--- src/rtl/tc21073_serial_add_8.sv ---
// Bit-serial adder: one full-adder slice consumes one operand bit per clock,
// LSB first, producing sum, carry-out and signed overflow after WIDTH cycles.
module tc21073_serial_add_8 #(
  parameter int unsigned WIDTH = 8
) (
  input  logic             clk,
  input  logic             rst,
  input  logic             start,
  input  logic [WIDTH-1:0] a,
  input  logic [WIDTH-1:0] b,
  input  logic             cin,
  output logic             busy,
  output logic             done,
  output logic [WIDTH-1:0] sum,
  output logic             cout,
  output logic             ovf
);

  localparam int unsigned CW = (WIDTH > 1) ? $clog2(WIDTH) : 1;

  typedef enum logic [1:0] {
    S_IDLE = 2'd0,
    S_RUN  = 2'd1,
    S_DONE = 2'd2
  } state_t;

  state_t           r_state;
  state_t           w_state_nxt;
  logic             w_load;
  logic             w_step;
  logic             w_last;

  logic [WIDTH-1:0] r_a;
  logic [WIDTH-1:0] r_b;
  logic [WIDTH-1:0] r_res;
  logic             r_c;
  logic [CW-1:0]    r_cnt;
  logic [WIDTH-1:0] r_sum;
  logic             r_cout;
  logic             r_ovf;
  logic             r_busy;
  logic             r_done;

  logic             w_s;
  logic             w_co;

  // Single full-adder slice on the current LSBs and the carry flop.
  always_comb begin
    w_s  = r_a[0] ^ r_b[0] ^ r_c;
    w_co = (r_a[0] & r_b[0]) | (r_c & (r_a[0] ^ r_b[0]));
  end

  // Next-state and datapath control decode.
  always_comb begin
    w_state_nxt = r_state;
    w_load      = 1'b0;
    w_step      = 1'b0;
    w_last      = 1'b0;
    unique case (r_state)
      S_IDLE: begin
        if (start) begin
          w_load      = 1'b1;
          w_state_nxt = S_RUN;
        end
      end
      S_RUN: begin
        w_step = 1'b1;
        if (r_cnt == CW'(WIDTH - 1)) begin
          w_last      = 1'b1;
          w_state_nxt = S_DONE;
        end
      end
      S_DONE:  w_state_nxt = S_IDLE;
      default: w_state_nxt = S_IDLE;
    endcase
  end

  // State register; busy/done are registered decodes of the next state.
  always_ff @(posedge clk) begin
    if (rst) begin
      r_state <= S_IDLE;
      r_busy  <= 1'b0;
      r_done  <= 1'b0;
    end else begin
      r_state <= w_state_nxt;
      r_busy  <= (w_state_nxt == S_RUN);
      r_done  <= (w_state_nxt == S_DONE);
    end
  end

  // Operand shift registers, carry flop, bit counter and result shifter.
  always_ff @(posedge clk) begin
    if (rst) begin
      r_a   <= '0;
      r_b   <= '0;
      r_res <= '0;
      r_c   <= 1'b0;
      r_cnt <= '0;
    end else if (w_load) begin
      r_a   <= a;
      r_b   <= b;
      r_c   <= cin;
      r_cnt <= '0;
    end else if (w_step) begin
      r_a   <= {1'b0, r_a[WIDTH-1:1]};
      r_b   <= {1'b0, r_b[WIDTH-1:1]};
      r_res <= {w_s, r_res[WIDTH-1:1]};
      r_c   <= w_co;
      r_cnt <= r_cnt + CW'(1);
    end
  end

  // Visible results update only on the edge that finishes the MSB.
  always_ff @(posedge clk) begin
    if (rst) begin
      r_sum  <= '0;
      r_cout <= 1'b0;
      r_ovf  <= 1'b0;
    end else if (w_last) begin
      r_sum  <= {w_s, r_res[WIDTH-1:1]};
      r_cout <= w_co;
      r_ovf  <= r_c ^ w_co;
    end
  end

  assign busy = r_busy;
  assign done = r_done;
  assign sum  = r_sum;
  assign cout = r_cout;
  assign ovf  = r_ovf;

endmodule

--- config.mk ---
export PLATFORM = ihp-sg13g2
export DESIGN_NAME = tc21073_serial_add_8
export DESIGN_NICKNAME = d
export VERILOG_FILES = /design/src/rtl/tc21073_serial_add_8.sv
export SDC_FILE = /design/constraint.sdc
export NUM_CORES = 1
export LEC_CHECK = 0
export BUFFER_PORTS_ARGS = -buffer_cell sg13g2_buf_2
export CAP_MARGIN = 25
export CORE_MARGIN = 25
export CORE_UTILIZATION = 50
export DETAILED_ROUTE_END_ITERATION = 6
export PLACE_DENSITY = 0.75
export SLEW_MARGIN = 0
export SYNTH_ARGS = -nofsm -noshare
export SYNTH_HDL_FRONTEND = slang
export SYNTH_SLANG_ARGS = --single-unit
--- constraint.sdc ---
create_clock -name clk -period 0.95 [get_ports clk]
set_input_delay 0.285 -clock clk [delete_from_list [all_inputs] [get_ports clk]]
set_output_delay 0.285 -clock clk [all_outputs]
set_load 0.02 [all_outputs]
==> results.yml, run 1 <==
status:
  status: "completed"
placement:
  place_ws_ns: -0.0790
  place_congestion: 0.476
  io_buffers: 31
  place_hpwl_um: 4440
sta:
  maxSlewViolCount: 0
  fin_skew_ns: 0.00538
  worstMarginPinSlew_ns: 0.217
  min_period_ns: 0.920
  fmax_mhz: 1090
  drv_fanout: 0
  setup_viol: 0
  timing.final.ws_setup_ns: 0.0296
  hold_viol: 0
  rsz0062_at_grt: "yes"
  final.period_utilization_pct: 96.9
  slew_headroom_pct: 91.3
synth:
  synth.distinct_cells: 28
  synth_cells: 183
  ys.flop_type: "dfrbpq_1"
  ys_seq_elements: 39
  ys_warn_count: 1
  syn_area_per_cell_um2: 18.7
  ys_seq_area_share_pct: 55.7
  syn_area_um2: 3430
cts:
  clock_sinks: 39
  clk_latency_ns: 0.22
  cts_tree: "built"
  cts_buffers: 9
  cts-htree-levels: 3
  cts_buffer_depth: 2
  clk_pin_slew_worst_paths_ns: 0.04
  cts_root_buf: "buf_4"
drt:
  drc: 0
  via_count: 1426
  drt-metal2-wl_um: 3280
  vias_per_cell: 5.02
  ant_nets: 0
  wl_metal3_um: 2310
  drt-initial-drc-count: 84
  dr_wl_metal4_um: 79
  first_pass_iters: 4
  drt_wl_total_um: 5660
  wire_per_inst_um: 19.9
grt:
  antenna_found_initial: 0
  overflow: 0
  grt_max_degree: 9
  grt_pass1_wl_um: 8960
  grt_pass1_vias: 1496
  grtUsageTotal_pct: 4.65
min_path:
  whs_endpoint: "r_b[7]"
  hold_start: "b[7]"
  min_delay_path_depth: 3
  min_path_type: "in2reg"
worst_setup_path:
  cp-start-kind: "register"
  rr_startpoint: "busy"
  worstPathCellList: "nand4_1 -> nand2b_2 -> buf_4 -> nand2_1 -> a21oi_2"
  reg2reg_to: "sum[6]"
  cp_slowest_cell: "dfrbpq_2"
  cp.arrival_ns: 1.02
  r2r_cells: 5
  cp-end-kind: "register"
  worst_path_largest_cell_delay_ns: 0.23
  crit_buf_inv: 1
  r2r_setup_slack_ns: 0.03
  critPathTopFamily: "simple AND/OR/NAND/NOR gates"
  critPathRequiredTime_ns: 1.05
  critical_path_class: "reg2reg"
  critPathMaxFanout: 8
die:
  rows: 21
  ios: 32
  dieArea_um2: 17600
  die_w_um: 133
  start_util_pct: 52.6
  nWellTaps: 0
  die_h_um: 133
  design.core.area_um2: 6520
power_and_ir_drop:
  leakagePower_uw: 0.159
  peakVddDrop_mv: 6.80
  p_total_uw: 3250
  power.density_nw_per_um2: 741
final_layout:
  drive_above_1_share_pct: 24.3
  final_nets: 305
  area_delta_synth_final_pct: 27.8
  final_util_pct: 67.3
  antenna_cells: 0
run:
  maxCapViolations: 0
## worst max-delay path by stage
stage,from,endpoint,slack [ns],cells past startpoint
after floorplan,start,r_a[6],0.004,6
after global placement,busy,sum[6],-0.06,5
after detailed placement,start,r_b[3],-0.08,6
after CTS,r_state[1],done,0.01,2
after global routing,r_state[1],r_cnt[2],-0.03,5
final,busy,sum[6],0.03,5
## state kept, by name, summed over array words and instances (netlist names)
name / flops
r_a: 8
r_b: 8
sum: 8
r_res: 7
r_cnt: 3
busy: 1
cout: 1
ovf: 1
r_c: 1
r_state: 1
## power by group
group	total, µW	internal [µW]	switching [µW]
Clock	708	350	358
Sequential	2300	2280	23.0
Combinational	233	125	108
## tightest hold or removal path: cells and delay by family
| family | cells | cell delay [ns] |
|---|---|---|
| AOI/OAI and AO/OA | 1 | 0.06 |
| buffers and inverters | 2 | 0.09 |
## stage by stage
| step | hold slack (ns) | cells | setup TNS, ns | area, µm² |
|---|---|---|---|---|
| 6_report | 0.240 | 284 | 0 | 4380 |
| 3_5_place_dp | 0.288 | 272 | -1.40 | 4130 |
| 2_1_floorplan | 0.273 | 221 | 0 | 3730 |
| 4_1_cts | 0.231 | 283 | 0 | 4280 |
| 3_3_place_gp | 0.284 | 272 | -1.31 | 4130 |
| 5_1_grt | 0.227 | 284 | -0.209 | 4380 |
## timing repair
action,4_1_cts,5_1_grt
setup endpoints to repair,13,15
setup buffers,1,1
pin swaps,1,5
hold buffers,0,0
resized for setup,2,16
## layer usage
layer	GRT usage (%)	share of wire, %
Metal3	6.83	41
Metal2	12.4	58
Metal4	0	1.4
Metal5	0	0
## synthesized netlist by cell type, types with 2 or more instances
| cell | instances | area, µm² |
|---|---|---|
| dfrbpq_1 | 39 | 1910 |
| nand2_1 | 36 | 261 |
| a21oi_1 | 16 | 145 |
| and2_1 | 16 | 145 |
| a21o_1 | 14 | 178 |
| mux2_1 | 14 | 254 |
| nor2_1 | 6 | 43.5 |
| buf_8 | 4 | 94.3 |
| inv_1 | 4 | 21.8 |
| buf_2 | 3 | 27.2 |
| nor3_1 | 3 | 27.2 |
| nor3_2 | 3 | 49.0 |
| o21ai_1 | 3 | 27.2 |
| xnor2_1 | 3 | 43.5 |
| a22oi_1 | 2 | 21.7 |
| buf_1 | 2 | 14.5 |
| nand2b_1 | 2 | 18.1 |
| nor2b_1 | 2 | 18.1 |
| xor2_1 | 2 | 29.0 |
## layout by cell type (no fill, tap or decap), types with 2 or more instances in the layout
cell type | Yosys | final
a21oi_1 | 16 | 13
tiehi | 1 | 39
nor3_1 | 3 | 3
dfrbpq_2 | 0 | 2
mux2_1 | 14 | 14
buf_4 | 1 | 11
nor3_2 | 3 | 3
nand2_1 | 36 | 34
nor2_1 | 6 | 4
o21ai_1 | 3 | 3
dfrbpq_1 | 39 | 37
xnor2_1 | 3 | 3
and2_1 | 16 | 16
nor2_2 | 1 | 3
inv_1 | 4 | 4
a21o_1 | 14 | 14
buf_1 | 2 | 19
a21oi_2 | 1 | 4
nand2_2 | 0 | 2
a22oi_1 | 2 | 2
buf_2 | 3 | 35
nor2b_1 | 2 | 2
xor2_1 | 2 | 2
buf_8 | 4 | 7
## area by class of cell
cell class | count | area [µm²]
clock inverter | 1 | 5.44
fill | 316 | 2130
sequential | 39 | 1910
tie | 39 | 283
multi-input combinational | 129 | 1380
inverter | 4 | 23.6
clock buffer | 9 | 131
timing repair buffer | 63 | 650
## cells by family after synthesis
family	share of synthesized area [%]
simple gates	18.3
flops	55.7
compound gates	11.3
mux	7.41
buf+inv	5.03
xor+xnor	2.12
other cells	0.212
Note: power is estimated with default switching activity, not from simulation.
==> run 2, diff against run 1 <==
Settings changed: CORE_UTILIZATION 50 to 56, PLACE_DENSITY 0.75 to 0.79.
Clock period 0.95 ns to 0.9 ns, I/O delays scaled along.
==> run 2 against run 1 <==
  * The flow now finishes with violations (negative setup slack)
  * Register-to-register slack worse by 0.06 ns
  * Critical path depth stayed put
  * Largest cell class unchanged
  * Highest routed layer unchanged
  * Clock skew hardly changed
  * Hold slack worse by 0.015 ns
  * Sequential share of layout area is 1.3 points lower
  * Flip-flop and latch count stayed put
  * Clock-buffer cell count is 5 higher
  * Global-route usage is 0.47 points higher
  * Largest power group unchanged
  * Non-clock buffer count stayed put
  * First-iteration DRC count is 51% lower
==> results.yml, run 2 (synthesis gave the netlist of run 1 again) <==
sta:
  min_period_ns: 0.926
  fmax_mhz: 1080
  worstMarginPinSlew_ns: 0.260
  rsz0062_at_grt: "yes"
  setup_viol: 17
  maxSlewViolCount: 0
  final.period_utilization_pct: 103
  timing.final.ws_setup_ns: -0.0264
  slew_headroom_pct: 89.6
  hold_ws_ns: 0.225
  hold_viol: 0
  fin_skew_ns: 0.00586
  drv_fanout: 0
grt:
  grt_pass1_vias: 1527
  grt_max_degree: 9
  antenna_found_initial: 0
  grtUsageTotal_pct: 5.12
  overflow: 0
  grt_pass1_wl_um: 9010
worst_setup_path:
  cp.arrival_ns: 1.02
  rr_startpoint: "busy"
  reg2reg_to: "sum[5]"
  crit_start: "busy"
  critPathMaxFanout: 6
  r2r_cells: 5
  critPathRequiredTime_ns: 1.00
  crit_end: "sum[5]"
  r2r_setup_slack_ns: -0.03
  cp-start-kind: "register"
  cp-end-kind: "register"
  critical_path_class: "reg2reg"
drt:
  highest_layer: "Metal4"
  via_count: 1429
  drc: 0
  wl_metal3_um: 2600
  vias_per_cell: 4.94
  first_pass_iters: 3
  ant_nets: 0
  dr_wl_metal4_um: 27
  drt_wl_total_um: 5850
  drt-initial-drc-count: 41
  wire_per_inst_um: 20.2
  drt-metal2-wl_um: 3220
final_layout:
  layout_commonest_cell: "tiehi"
  most-common-layout-cells: "39 x tiehi, 36 x dfrbpq_1, 35 x buf_2"
  final_nets: 305
  final_util_pct: 76.9
  drive_above_1_share_pct: 30.1
  antenna_cells: 0
  area_delta_synth_final_pct: 31.9
cts:
  cts_buffers: 9
  clock_sinks: 39
  cts_tree: "built"
  cts_root_buf: "buf_4"
  clk_pin_slew_worst_paths_ns: 0.04
  cts_buffer_depth: 2
  cts-htree-levels: 3
  clk_latency_ns: 0.22
power_and_ir_drop:
  power.density_nw_per_um2: 780
  leakagePower_uw: 0.112
  peakVddDrop_mv: 4.63
  p_total_uw: 3530
die:
  dieArea_um2: 16400
  rows: 20
  nWellTaps: 0
  die_h_um: 128
  ios: 32
  design.core.area_um2: 5880
  die_w_um: 128
  start_util_pct: 58.3
placement:
  io_buffers: 31
  place_congestion: 0.493
  place_hpwl_um: 4310
  place_ws_ns: -0.168
status:
  violations: "negative setup slack"
  status: "finished, violations left"
run:
  maxCapViolations: 0
min_path:
  min_path_type: "in2reg"
==> run 2: cell count changes in the layout (fill, tap and decap cells not counted), moves of 2 or more <==
cell,delta
nand2_2,+10
a21oi_1,-2
a21oi_2,+2
nand2_1,-10
buf_1,+2
buf_8,+2
==> run 2: power breakdown <==
part           total (µW)  switching, µW  internal [µW]
sequential           2430           23.9           2410
clock                 835            403            432
combinational         260            120            140
==> run 2: what timing repair did <==
| item | in CTS | in global routing |
|---|---|---|
| setup buffers | 1 | 2 |
| hold buffers | 0 | 0 |
| gates resized for setup | 6 | 34 |
| pin swaps | 3 | 14 |
| setup endpoints to repair | 24 | 31 |
==> run 2: routing by layer <==
| layer | up-vias | global-route usage [%] |
|---|---|---|
| Metal1 | 814 | - |
| Metal2 | 611 | 12.5 |
| Metal3 | 4 | 8.39 |
| Metal4 | 0 | 0 |
| Metal5 | - | 0 |
==> run 2: how the worst min path moves through the flow <==
| stage | from | cells past startpoint | slack, ns | endpoint |
|---|---|---|---|---|
| floorplan | r_res[1] | 2 | 0.27 | sum[0] |
| global placement | sum[0] | 2 | 0.28 | sum[0] |
| detailed placement | sum[3] | 2 | 0.29 | sum[3] |
| CTS | a[7] | 3 | 0.22 | r_a[7] |
| global route | b[7] | 3 | 0.22 | r_b[7] |
| finish | b[7] | 3 | 0.22 | r_b[7] |
==> run 2: layout make-up <==
type | instances | area, µm²
Multi-Input combinational cell | 129 | 1430
Inverter | 4 | 36.3
Clock inverter | 1 | 5.44
Tie cell | 39 | 283
Clock buffer | 14 | 167
Timing Repair Buffer | 63 | 689
Sequential cell | 39 | 1920
Fill cell | 258 | 1360
==> run 2: per-stage QoR <==
stage / std cells / cell area (µm²) / TNS (ns)
5_1_grt: 289 / 4520 / -1.48
4_1_cts: 287 / 4330 / -0.0464
3_5_place_dp: 271 / 4100 / -2.69
2_1_floorplan: 221 / 3740 / -0.117
3_3_place_gp: 271 / 4100 / -2.46
6_report: 289 / 4520 / -0.216
==> run 2: critical path, stage by stage (launching register included) <==
cell	delay, ns
dfrbpq_2	0.22
nand4_1	0.20
nand2b_2	0.19
buf_4	0.10
nand2_1	0.04
a21oi_1	0.05
==> run 3, diff against run 2 <==
Settings changed: CORE_UTILIZATION 56 to 30, PLACE_DENSITY 0.79 to 0.46.
==> run 3 against run 2 <==
  * The run still ends with negative setup slack unresolved
  * Combinational power rose by 2%
  * Clock-buffer cell count did not move
  * First-iteration DRC count did not move
  * Non-clock buffer count rose by 5
  * Core utilization fell by 35 points
  * Power rose by 0.53%
  * Critical endpoint is now r_cnt[1]
  * Via count fell by 1.4%
==> results.yml, run 3 (synthesis gave the netlist of run 1 again) <==
sta:
  setup_viol: 4
  worstMarginPinSlew_ns: 0.217
  maxSlewViolCount: 0
  final.period_utilization_pct: 102
  finalSetupTns_ns: -0.0208
  hold_viol: 0
  slew_headroom_pct: 91.3
  rsz0062_at_grt: "yes"
  fmax_mhz: 1090
  fin_skew_ns: 0.00391
  hold_ws_ns: 0.215
  min_period_ns: 0.915
  timing.final.ws_setup_ns: -0.0154
  drv_fanout: 0
cts:
  cts_tree: "built"
  cts_root_buf: "buf_4"
  clk_pin_slew_worst_paths_ns: 0.04
  clock_sinks: 39
  cts_buffer_depth: 2
  cts_buffers: 9
  hold_buffers: 0
  clk_latency_ns: 0.23
  cts-htree-levels: 3
grt:
  grt_pass1_vias: 1526
  overflow: 0
  grt_max_degree: 9
  grt_pass1_wl_um: 9470
  grtUsageTotal_pct: 3.65
  antenna_found_initial: 0
power_and_ir_drop:
  clock_power_share_pct: 24.0
  combPwrFrac_pct: 7.5
  seqPwrFrac_pct: 68.5
  p_total_uw: 3550
  leakagePower_uw: 0.406
  switching_power_uw: 561
  internal-power_uw: 2980
  peakVddDrop_mv: 8.35
  swShare_pct: 15.8
  power.density_nw_per_um2: 778
worst_setup_path:
  critical_path_class: "reg2reg"
  cp-end-kind: "register"
  cp-start-kind: "register"
  crit_top_cell: "buf_2"
  rr_startpoint: "busy"
  critPathMaxFanout: 5
  critPathRequiredTime_ns: 1.00
  cp_slowest_cell: "dfrbpq_2"
  reg2reg_to: "r_cnt[1]"
  r2r_setup_slack_ns: -0.02
  worst_path_largest_cell_delay_ns: 0.21
  r2r_cells: 6
  cp.arrival_ns: 1.02
  worstPathCellList: "buf_2 -> nor2b_2 -> buf_2 -> nand2_1 -> xor2_1 -> nor3_1"
drt:
  drc: 0
  first_pass_iters: 4
  vias_per_cell: 4.79
  drt_wl_total_um: 6110
  ant_nets: 0
  drt-initial-drc-count: 41
  via_count: 1409
  wire_per_inst_um: 20.8
final_layout:
  nFillCells: 715
  layout_commonest_cell: "tiehi"
  final_util_pct: 42.1
  area_delta_synth_final_pct: 33.0
  antenna_cells: 0
  most-common-layout-cells: "39 x tiehi, 38 x buf_2, 37 x dfrbpq_1"
  final_nets: 310
  drive_above_1_share_pct: 29.9
die:
  dieArea_um2: 24600
  die_w_um: 157
  nWellTaps: 0
  die_h_um: 157
  start_util_pct: 31.7
  design.core.area_um2: 10800
  ios: 32
  rows: 27
min_path:
  min_path_type: "in2reg"
  whs_endpoint: "r_b[7]"
  min_delay_path_depth: 3
  hold_start: "b[7]"
status:
  violations: "negative setup slack"
  status: "finished, violations left"
placement:
  place_hpwl_um: 4650
  place_congestion: 0.477
  place_ws_ns: -0.217
  io_buffers: 31
run:
  maxCapViolations: 0
==> run 3: cell types whose count changed in the layout (fill, tap and decap cells not counted), sizes merged <==
cell / previous run / this run
buf: 77 / 82
==> run 3: worst max-delay path by stage <==
stage                     startpoint  endpoint  slack, ns  cells past startpoint
after global placement         start    r_b[4]      -0.19                      6
after CTS                 r_state[1]    r_a[6]      -0.03                      4
after global routing      r_state[1]    r_a[6]      -0.07                      4
after detailed placement       start    r_b[1]      -0.22                      6
final                           busy  r_cnt[1]      -0.02                      6
after floorplan                start    r_a[6]      -0.02                      6
==> run 3: final cells by class <==
| type | instances | area [µm²] | area share, % |
|---|---|---|---|
| inverter | 4 | 34.5 | 0.756 |
| clock inverter | 1 | 5.44 | 0.119 |
| sequential | 39 | 1910 | 42.0 |
| multi-input combinational | 129 | 1430 | 31.4 |
| tie | 39 | 283 | 6.21 |
| clock buffer | 14 | 167 | 3.66 |
| timing repair buffer | 68 | 724 | 15.9 |
==> run 3: power by group through the flow <==
stage | logic, µW | clock network (µW) | registers, µW
after floorplan | 175 | 0 | 2460
after global placement | 253 | 0 | 2460
after detailed placement | 252 | 0 | 2460
after CTS | 263 | 894 | 2430
after global routing | 295 | 977 | 2430
final | 265 | 851 | 2430
==> run 3: worst max-delay path: cells and delay by family (launching register included) <==
kind	cells	cell delay, ns
xor gates and xnor gates	1	0.10
buffers and inverters	2	0.20
DFF	1	0.21
and+or+nand+nor	3	0.28
==> run 3: per-stage QoR <==
stage                     instances  cell area (µm²)
final                           294             4560
after CTS                       295             4450
after global routing            294             4560
after detailed placement        277             4210
after floorplan                 221             3740
after global placement          277             4210
==> run 3: per-layer routing <==
layer / up-vias / global-route usage, % / routed length, µm
Metal1: 815 / - / -
Metal2: 586 / 8.85 / 3350
Metal3: 8 / 6.05 / 2710
Metal4: 0 / 0 / 47
Metal5: - / 0 / 0
==> run 3: timing repair <==
item,CTS,global route
gates resized for setup,7,25
gates cloned,0,0
setup endpoints to repair,35,39
endpoints found under the hold margin,0,0
setup buffers,3,0
pin swaps,9,14
